$ cat src/rtl/dom_rand_pkg.sv
// Shared definitions for the DOM fresh-randomness source.
// Contents: LFSR width and tap mask, FSM state type, single-step LFSR function.
package dom_rand_pkg;

    localparam int unsigned LFSR_W    = 32;
    localparam logic [31:0] LFSR_TAPS = 32'h80200003; // x^32+x^22+x^2+x+1

    typedef enum logic [1:0] {
        UNSEEDED  = 2'd0,
        RUN       = 2'd1,
        EXHAUSTED = 2'd2
    } rand_state_t;

    // One right-shift Galois step: shifted-out bit folds the taps back in.
    function automatic logic [LFSR_W-1:0] lfsr_step(input logic [LFSR_W-1:0] s);
        logic [LFSR_W-1:0] n;
        n = s >> 1;
        if (s[0]) begin
            n = n ^ LFSR_TAPS;
        end
        return n;
    endfunction

endpackage

$ cat src/rtl/dom_rand_gen_lfsr_multistep.sv
// Combinational multi-step LFSR advance.
// Ports:
//   state      in  32  current LFSR state
//   next_state out 32  state after STEPS Galois steps
module lfsr_multistep
    import dom_rand_pkg::*;
#(
    parameter int unsigned STEPS = 5
) (
    input  logic [LFSR_W-1:0] state,
    output logic [LFSR_W-1:0] next_state
);

    always_comb begin
        next_state = state;
        for (int unsigned i = 0; i < STEPS; i++) begin
            next_state = lfsr_step(next_state);
        end
    end

endmodule

$ cat src/rtl/dom_rand_gen.sv
// Fresh-randomness source for a first-order DOM masked S-box.
// A seeded 32-bit Galois LFSR advances WIDTH_Z steps per accepted draw; the
// low WIDTH_Z bits feed the gadgets' z0 inputs. Use is blocked until seeded
// and again after RESEED_INTERVAL draws until a new nonzero seed arrives.
// Ports:
//   clk, rst    clock, asynchronous active-high reset
//   seed_valid  in   seed offered
//   seed_ready  out  always 1
//   seed_data   in   32-bit new LFSR state (zero is rejected)
//   seed_err    out  one-cycle pulse after a zero seed was rejected
//   z_req       in   consumer takes z_out this cycle
//   z_valid     out  z_out fresh and unused
//   z_out       out  WIDTH_Z resharing bits
//   reseed_req  out  high while unseeded or exhausted
module dom_rand_gen
    import dom_rand_pkg::*;
#(
    parameter int unsigned WIDTH_Z         = 5,
    parameter int unsigned RESEED_INTERVAL = 1024
) (
    input  logic               clk,
    input  logic               rst,
    input  logic               seed_valid,
    output logic               seed_ready,
    input  logic [31:0]        seed_data,
    output logic               seed_err,
    input  logic               z_req,
    output logic               z_valid,
    output logic [WIDTH_Z-1:0] z_out,
    output logic               reseed_req
);

    localparam int unsigned CNT_W = $clog2(RESEED_INTERVAL + 1);
    localparam logic [CNT_W-1:0] CNT_MAX = CNT_W'(RESEED_INTERVAL);

    logic [LFSR_W-1:0] state_q, state_d, state_adv;
    logic [CNT_W-1:0]  cnt_q, cnt_d;
    rand_state_t       fsm_q, fsm_d;
    logic              seed_err_q, seed_err_d;
    logic              z_valid_q, reseed_req_q;
    logic              seed_ok, seed_zero, draw;

    lfsr_multistep #(
        .STEPS (WIDTH_Z)
    ) u_multistep (
        .state      (state_q),
        .next_state (state_adv)
    );

    assign seed_ready = 1'b1;
    assign seed_ok    = seed_valid && (seed_data != '0);
    assign seed_zero  = seed_valid && (seed_data == '0);
    assign draw       = z_req && z_valid_q;

    always_comb begin
        state_d    = state_q;
        cnt_d      = cnt_q;
        fsm_d      = fsm_q;
        seed_err_d = seed_zero;
        // A valid seed overrides a coincident draw: the consumed bits are
        // discarded along with the old state.
        if (seed_ok) begin
            state_d = seed_data;
            cnt_d   = '0;
            fsm_d   = RUN;
        end else if (draw) begin
            state_d = state_adv;
            if (cnt_q != CNT_MAX) begin
                cnt_d = cnt_q + 1'b1;
            end
            if (cnt_d == CNT_MAX) begin
                fsm_d = EXHAUSTED;
            end
        end
    end

    always_ff @(posedge clk or posedge rst) begin
        if (rst) begin
            state_q      <= '0;
            cnt_q        <= '0;
            fsm_q        <= UNSEEDED;
            seed_err_q   <= 1'b0;
            z_valid_q    <= 1'b0;
            reseed_req_q <= 1'b1;
        end else begin
            state_q      <= state_d;
            cnt_q        <= cnt_d;
            fsm_q        <= fsm_d;
            seed_err_q   <= seed_err_d;
            // Decoded from the next state so the outputs come straight off flops.
            z_valid_q    <= (fsm_d == RUN);
            reseed_req_q <= (fsm_d != RUN);
        end
    end

    assign seed_err   = seed_err_q;
    assign z_valid    = z_valid_q;
    assign reseed_req = reseed_req_q;
    assign z_out      = state_q[WIDTH_Z-1:0];

endmodule

$ cat config.mk
export PLATFORM = asap7
export DESIGN_NAME = dom_rand_gen
export DESIGN_NICKNAME = d
export VERILOG_FILES = /design/src/rtl/dom_rand_pkg.sv /design/src/rtl/dom_rand_gen_lfsr_multistep.sv /design/src/rtl/dom_rand_gen.sv
export SDC_FILE = /design/constraint.sdc
export NUM_CORES = 1
export LEC_CHECK = 0
export ABC_AREA = 1
export ABC_CLOCK_PERIOD_IN_PS = 230
export BUFFER_PORTS_ARGS = -buffer_cell BUFx3_ASAP7_75t_R
export CORE_MARGIN = 1.5
export CORE_UTILIZATION = 57
export CORNER = BC
export CTS_BUF_LIST = BUFx16f_ASAP7_75t_R
export CTS_CLUSTER_SIZE = 24
export DETAILED_ROUTE_END_ITERATION = 8
export HOLD_SLACK_MARGIN = 3.0
export PLACE_DENSITY = 0.79
export SLEW_MARGIN = 20
export SYNTH_ARGS = -nofsm -noshare
export SYNTH_HDL_FRONTEND = slang
export SYNTH_SLANG_ARGS = --single-unit
$ cat constraint.sdc
# times in ps, capacitances in fF
create_clock -name clk -period 230 [get_ports clk]
set_input_delay 11.5 -clock clk [delete_from_list [all_inputs] [get_ports clk]]
set_output_delay 11.5 -clock clk [all_outputs]
set_load 2 [all_outputs]
==> results.yml, run 1 <==
timing:
  final.period_utilization: 0.935
  fin_skew_ps: 3.29
  hold_viol: 0
  setup_tns_ps: 0
  setup_violations: 0
  max_slew.worst_pin.slew_ps: 127
  drv_slew: 0
  rsz0062_at_grt: "no"
  slew_headroom: 0.603
  setup_slack_ps: 14.9
  min_period_ps: 215
  fmaxAchievable_mhz: 4650
place:
  io_buffers: 43
  dp_hpwl_um: 712
  globalplace.congestion: 0.531
  post-place-ws_ps: 16.7
die:
  die_h_um: 12.4
  start_util: 0.587
  core_area_um2: 85.8
  die_w_um: 12.4
  io_pins: 45
  dieArea_um2: 154
  num_rows: 34
layout:
  fillers: 444
  drive_above_1_share: 0.262
  diodes: 0
  final_nets: 516
  syn_to_final_growth_pct: 21.7
  final_util: 0.714
detailed_routing:
  firstDrtPassIters: 6
  wl_per_cell_um: 1.73
  drtIter0Drc: 120
  via_per_inst: 6.03
  vias: 3309
  drc: 0
  drt_wl_total_um: 951
  ant_nets: 0
critical_path:
  timing.rr.start: "cnt_q[0]"
  critPathMaxFanout: 5
  end_kind: "flip-flop"
  endpoint: "z_valid"
  required_ps: 247
  arrival_ps: 232
  setup.worst_path.start_class: "flip-flop"
  worst_path_max_delay_cell: "DFFASRHQNx1"
  rr_endpoint: "z_valid"
  worstSetupStartpoint: "cnt_q[0]"
  path_cells: "NOR2x2 -> NAND2x2 -> NOR3x1 -> NAND2x1 -> XOR2x2 -> NAND2x1 -> OAI21x1 -> OAI21x1"
  reg2reg_slack_ps: 15
  crit_type: "reg -> reg"
  reg2reg_depth: 8
  cpPeakStageDelay_ps: 55
clock_tree:
  cts_tree: "built"
  cts.sinks: 48
  ctsHoldBuffers: 26
  cts_resized: 0
  cts_buffer_depth: 2
  clk_latency_ps: 33
  htreeDepth: 2
  cts_buffers: 5
  cts_root_buffer: "BUFx16f"
  clk_pin_slew_ps: 11
  post-cts-setup-buffers: 0
power_and_ir_drop:
  irDropWorstVdd_mv: 6.47
  power.density_nw_per_um2: 15400
  leakage_nw: 33.1
global_route:
  grt_pass1_wl_um: 1580
  gr-total-overflow: 0
  grt_util_all_layers: 0.0801
  grt_pass1_vias: 3248
  grt_max_degree: 49
logic_synthesis:
  synthTopCellsByArea: "DFFASRHQNx1 36%, NAND3x1 14%, NAND2x1 14%"
  ys_seq_area_frac: 0.362
  yosysTopAreaCell: "DFFASRHQNx1"
  ys_types: 25
  synthTopCellsByCount: "79 x NAND2x1, 57 x INVx1, 48 x DFFASRHQNx1"
  syn-cell-area_um2: 50.3
  synth_top_area_frac: 0.362
  synth_most_common_cell: "NAND2x1"
  yosysWarnings: 1
  synth_flop_cell: "DFFASRHQNx1"
  async_flop_share: 1.00
  syn_area_per_cell_um2: 0.138
  ys_seq_elements: 48
  syn_inst: 364
worst_hold_path:
  hold_path.class: "in -> reg"
run_status:
  outcome: "finished clean"
job:
  cap_violations: 0
-- layout make-up --
type | instances | area, um^2 | area share
tie | 49 | 2.14 | 0.0350
clock inverter | 3 | 0.146 | 0.00238
multi-input combinational | 232 | 27.5 | 0.449
tap | 68 | 1.98 | 0.0324
clock buffer | 5 | 1.60 | 0.0262
inverter | 60 | 2.67 | 0.0436
timing repair buffer | 84 | 7.03 | 0.115
sequential | 48 | 18.2 | 0.297
-- sequential cells by signal (all words and copies together) (netlist names) --
register,count
cnt_q,11
fsm_q,2
reseed_req,1
seed_err,1
state_q,32
z_valid,1
-- metrics by stage --
| stage | cell area (um^2) | hold WS, ps | total power, mW | std cells |
|---|---|---|---|---|
| detailed placement | 57.6 | 27.7 | 0.616 | 515 |
| global placement | 57.6 | 27.6 | 0.614 | 515 |
| floorplan | 52.4 | 13.5 | 0.569 | 412 |
| CTS | 61.3 | 3.09 | 0.949 | 549 |
| finish | 61.3 | 2.29 | 0.945 | 549 |
| global route | 61.3 | 3.55 | 0.973 | 549 |
-- placed cells by master (no fill, tap or decap) --
cell type,n
AND2x4,1
AND5x1,1
AO21x1,2
AOI21x1,15
BUFx16f,5
BUFx2,26
BUFx3,57
BUFx6f,1
DFFASRHQNx1,48
INVx1,59
INVx2,4
NAND2x1,79
NAND2x2,2
NAND3x1,45
NOR2x1,28
NOR2x2,1
NOR3x1,5
OA21x2,1
OAI21x1,5
OAI22x1,10
OR2x2,2
OR4x1,8
TIEHIx1,49
XNOR2x2,3
XOR2x1,1
XOR2x2,23
-- worst max-delay path: cells and delay by family, from the launching register on --
kind	cells	cell delay, ps
xor+xnor	1	24
flops	1	55
compound gates	2	23
simple gates	5	97
-- power breakdown --
group | internal [mW] | switching [mW] | leakage [nW]
Clock | 0.201 | 0.120 | 1.70
Combinational | 0.151 | 0.176 | 26.0
Sequential | 0.277 | 0.0190 | 5.38
-- worst min path at each step --
stage                       from         end  slack [ps]  depth (start not counted)
floorplan           seed_data[0]  state_q[0]          13                          2
global placement    seed_data[0]  state_q[0]          28                          3
detailed placement    seed_valid    seed_err          28                          2
CTS                 seed_data[4]  state_q[4]           3                          5
global route        seed_data[4]  state_q[4]           4                          5
finish              seed_data[4]  state_q[4]           2                          5
-- routing by layer --
metal  up-vias  global-route usage  wire (um)
M1        1301                   -          -
M2        1796               0.180        346
M3         172               0.164        476
M4          40              0.0191         80
M5           0              0.0280         47
M6           0                   0          0
M7           -                   0          0
-- cell families after synthesis --
kind of cell / after synthesis / synth area share
buffers and inverters: 83 / 0.0915
DFF: 48 / 0.362
AOI/OAI and AO/OA: 33 / 0.0808
and+or+nand+nor: 172 / 0.379
other: 1 / 0.000869
xor gates and xnor gates: 27 / 0.0863
No activity file was read; power rests on OpenSTA's default activity.
==> run 2, diff against run 1 <==
PLACE_DENSITY = 0.78   (was 0.79)
SYNTH_HIERARCHICAL = 1   (was not set)
SYNTH_MINIMUM_KEEP_SIZE = 0   (was not set)
==> results.yml, run 2 <==
timing:
  setup_tns_ps: 0
  fmaxAchievable_mhz: 4590
  min_period_ps: 218
  slew_headroom: 0.634
  final.period_utilization: 0.947
  max_slew.worst_pin.slew_ps: 117
  hold_viol: 0
  drv_slew: 0
  rsz0062_at_grt: "no"
  setup_violations: 0
  fin_skew_ps: 2.60
logic_synthesis:
  ys_types: 22
  syn_inst: 450
  ys_seq_elements: 48
  synth_most_common_cell: "NAND2x1"
  synthTopCellsByArea: "DFFASRHQNx1 31%, AOI21x1 16%, NAND2x1 12%"
  yosysWarnings: 33
  ys_seq_area_frac: 0.315
  synthTopCellsByCount: "81 x NAND2x1, 78 x AOI21x1, 53 x INVx1"
  yosysTopAreaCell: "DFFASRHQNx1"
  async_flop_share: 1.00
  syn_area_per_cell_um2: 0.128
  syn-cell-area_um2: 57.8
  synth_top_area_frac: 0.315
  synth_flop_cell: "DFFASRHQNx1"
layout:
  syn_to_final_growth_pct: 18.1
  seq_area_um2: 18.2
  multi_input_area_um2: 33.3
  final_nets: 588
  final_util: 0.699
  drive_above_1_share: 0.272
  largest_reg_flops: 32
  final_common_cell: "NAND2x1"
  final_cell_area_um2: 68.2
  fillers: 474
  mostFrequentLayoutCells: "80 x NAND2x1, 78 x AOI21x1, 56 x BUFx3, 52 x INVx1, 49 x TIEHIx1"
  top_regs: "state_q x32, cnt_q x11, fsm_q x2"
  diodes: 0
  top_register: "state_q"
critical_path:
  critPathMaxFanout: 6
  setup.worst_path.start_class: "flip-flop"
  arrival_ps: 236
  required_ps: 248
  crit_type: "reg -> reg"
  end_kind: "flip-flop"
  reg2reg_depth: 10
  reg2reg_slack_ps: 12
clock_tree:
  htreeDepth: 2
  clk_latency_ps: 33
  cts_tree: "built"
  cts_root_buffer: "BUFx16f"
  cts.sinks: 48
  cts_buffers: 5
  clk_pin_slew_ps: 11
  cts_buffer_depth: 2
  cts_resized: 0
worst_hold_path:
  whs_path_depth: 4
  hold_path.class: "in -> reg"
power_and_ir_drop:
  p_switching_uw: 372
  irDropWorstVdd_mv: 6.79
  combPwrFrac: 0.383
  power.density_nw_per_um2: 14500
  seqPwrFrac: 0.289
  swShare: 0.375
  clkPwrFrac: 0.328
  p_int_uw: 619
  leakage_nw: 36.5
die:
  num_rows: 36
  io_pins: 45
  die_h_um: 13.1
  die_w_um: 13.1
  dieArea_um2: 171
  start_util: 0.592
  core_area_um2: 97.6
detailed_routing:
  vias: 4008
  wl_per_cell_um: 1.81
  drtIter0Drc: 126
  drc: 0
  firstDrtPassIters: 4
  ant_nets: 0
  via_per_inst: 6.42
  drt_wl_total_um: 1130
place:
  globalplace.congestion: 0.543
  dp_hpwl_um: 821
  place_area_um2: 63.8
  io_buffers: 43
job:
  cap_violations: 0
global_route:
  gr-total-overflow: 0
  grt_pass1_wl_um: 1870
  grt_max_degree: 49
  grt_pass1_vias: 3818
  grt_util_all_layers: 0.0852
run_status:
  outcome: "finished clean"
-- run 2: changes by cell type in the layout (fill, tap and decap cells not counted), moves of 5 or more --
cell     change
AOI21x1     +63
XOR2x2       -7
AO21x1       +5
OAI22x1     -10
BUFx2       +12
AND2x2      +13
NAND3x1     -10
INVx1        -7
OAI21x1      +8
NAND2x2      +5
-- run 2: area by class of cell --
type,count,share of cell area
multi-input combinational,294,0.488
sequential,48,0.267
timing repair buffer,98,0.121
inverter,56,0.0370
tie,49,0.0314
tap,72,0.0308
clock buffer,5,0.0235
clock inverter,2,0.00171
-- run 2: logic make-up (layout without fill, tap and decap cells) --
group,after synthesis,count (layout),synth area share
AND/OR/NAND/NOR,173,173,0.317
buffers and inverters,107,161,0.109
AO/OA/AOI/OAI,100,100,0.200
flip-flops,48,48,0.315
XOR/XNOR,21,21,0.0583
other,1,49,0.000757
-- run 2: path summary, 6_finish.rpt --
path | to | start
max | state_q[1] | state_q[1]
min | state_q[12] | seed_data[12]
max reg2reg | state_q[1] | state_q[1]
min reg2reg | z_valid | fsm_q[1]
max in group asynchronous | reseed_req | rst
min in group asynchronous | cnt_q[7] | rst
-- run 2: what timing repair did --
action / 4_1_cts / 5_1_grt
setup buffers: 0 / 0
endpoints found under the hold margin: 32 / 0
hold buffers: 38 / 0
-- run 2: critical path, stage by stage (launching register included) --
cell and delay, ps:
DFFASRHQNx1 38, INVx1 23, XOR2x2 41, NAND2x2 14, AOI21x1 18, OAI21x1 13, NAND2x2 12, NAND2x1 8
AOI21x1 13, AOI21x1 11, NAND2x1 11
-- run 2: power groups by stage --
stage / clock, mW / combinational [mW] / sequential, mW
finish: 0.325 / 0.380 / 0.286
CTS: 0.327 / 0.379 / 0.286
floorplan: 0 / 0.325 / 0.290
detailed placement: 0 / 0.362 / 0.290
global placement: 0 / 0.359 / 0.290
global route: 0.336 / 0.396 / 0.287
-- run 2: layer usage --
metal  global-route usage  part of all wire  wire [um]
M4                 0.0183             0.091        103
M6                      0                 0          0
M7                      0                 0          0
M3                  0.172              0.50        560
M2                  0.206              0.39        440
M5                 0.0175             0.021         24
-- run 2: metrics by stage --
stage,worst slack [ps],hold WS [ps],power (mW),std cells
floorplan,12.4,12.7,0.615,498
global placement,21.5,25.1,0.649,579
detailed placement,18.2,25.2,0.653,579
CTS,14.7,3.13,0.992,624
global route,8.66,3.22,1.02,624
finish,12.3,2.87,0.991,624
==> run 3, diff against run 2 <==
CORE_ASPECT_RATIO = 0.8   (was not set)
==> results.yml, run 3 (synthesis gave the netlist of run 2 again) <==
clock_tree:
  cts.sinks: 48
  clk_latency_ps: 33
  cts_resized: 0
  cts_root_buffer: "BUFx16f"
  post-cts-setup-buffers: 0
  cts_buffers: 5
  cts_buffer_depth: 2
  htreeDepth: 2
  cts_tree: "built"
  ctsHoldBuffers: 44
  clk_pin_slew_ps: 10
die:
  num_rows: 32
  io_pins: 45
  core_area_um2: 97.0
  dieArea_um2: 171
  die_w_um: 14.3
  die_h_um: 12.0
  start_util: 0.596
timing:
  drv_slew: 0
  setup_tns_ps: 0
  setup_violations: 0
  hold_viol: 0
  fin_skew_ps: 2.79
  min_period_ps: 209
  slew_headroom: 0.638
  fmaxAchievable_mhz: 4780
  max_slew.worst_pin.slew_ps: 116
  rsz0062_at_grt: "no"
  final.period_utilization: 0.910
  fin_hold_ws_ps: 3.54
place:
  dp_hpwl_um: 804
  io_buffers: 43
  globalplace.congestion: 0.525
global_route:
  grt_pass1_wl_um: 1830
  grt_pass1_vias: 3762
  grt_max_degree: 49
  gr-total-overflow: 0
  grt_util_all_layers: 0.0797
layout:
  top_register: "state_q"
  multi_input_area_um2: 33.3
  seq_area_um2: 18.2
  top_regs: "state_q x32, cnt_q x11, fsm_q x2"
  largest_reg_flops: 32
  final_nets: 599
  drive_above_1_share: 0.284
  mostFrequentLayoutCells: "80 x NAND2x1, 78 x AOI21x1, 57 x BUFx3, 53 x INVx1, 49 x TIEHIx1"
  final_common_cell: "NAND2x1"
  diodes: 0
  fillers: 476
  syn_to_final_growth_pct: 19.5
critical_path:
  arrival_ps: 228
  crit_type: "reg -> reg"
  cpPeakStageDelay_ps: 39
  worst-path-buf-inv: 1
  end_kind: "flip-flop"
  worst_path_max_delay_cell: "XOR2x2"
  path_cells: "INVx1 -> XOR2x2 -> NAND2x2 -> AOI21x1 -> OAI21x1 -> NAND2x2 -> NAND2x1 -> AOI21x1 -> AOI21x1 -> NAND2x1"
  crit_top_cell: "AOI21x1"
  timing.rr.start: "state_q[1]"
  required_ps: 248
  worstSetupStartpoint: "state_q[1]"
  path_delay_family: "compound AO/OA/AOI/OAI gates"
  critPathMaxFanout: 5
  setup.worst_path.start_class: "flip-flop"
detailed_routing:
  via_per_inst: 6.42
  drt_wl_total_um: 1120
  vias: 4026
  firstDrtPassIters: 4
  drc: 0
  drtIter0Drc: 42
  ant_nets: 0
  wl_per_cell_um: 1.79
run_status:
  outcome: "finished clean"
worst_hold_path:
  min-delay-start: "seed_data[6]"
  hold_path.class: "in -> reg"
power_and_ir_drop:
  leakage_nw: 37.4
  power.density_nw_per_um2: 14400
  irDropWorstVdd_mv: 10.4
job:
  cap_violations: 0
## run 3: path summary, 6_finish.rpt
check / slack (ps) / to / cells after the start
setup / recovery: 21 / state_q[1] / 10
hold / removal: 4 / state_q[6] / 4
setup reg to reg: 21 / state_q[1] / 10
hold reg to reg: 47 / z_valid / 2
max in group asynchronous: 175 / reseed_req / 3
min in group asynchronous: 9 / cnt_q[10] / 3
## run 3: metal layers
metal / global-route usage / wire length (um)
M7: 0 / 0
M5: 0.0181 / 29
M4: 0.0181 / 116
M3: 0.144 / 517
M6: 0 / 0
M2: 0.210 / 461
## run 3: final cells by class
type                            instances  share of cell area
Multi-Input combinational cell        294               0.482
Sequential cell                        48               0.263
Timing Repair Buffer                  109               0.135
Inverter                               56              0.0365
Tie cell                               49              0.0310
Tap cell                               64              0.0270
Clock buffer                            5              0.0232
Clock inverter                          2             0.00148
## run 3: tightest hold or removal path, delay by kind of cell
kind                   cells  cell delay, ps
AOI/OAI and AO/OA          1               7
buffers and inverters      2              23
and+or+nand+nor            1               5
## run 3: power breakdown
| group | switching (mW) | total, mW | internal (mW) |
|---|---|---|---|
| registers | 0.0111 | 0.286 | 0.275 |
| logic | 0.237 | 0.386 | 0.149 |
| clock network | 0.121 | 0.321 | 0.200 |
| total | 0.369 | 0.993 | 0.624 |
## run 3: metrics by stage
stage	utilization	setup slack [ps]	total power, mW	cells	instance area (um^2)
3_3_place_gp	0.659	26.6	0.653	572	63.9
4_1_cts	0.709	21.7	0.993	623	68.8
2_1_floorplan	-	12.4	0.615	498	59.9
5_1_grt	0.712	13.4	1.02	627	69.1
6_report	0.712	20.8	0.993	627	69.1
3_5_place_dp	0.659	23.5	0.656	572	63.9
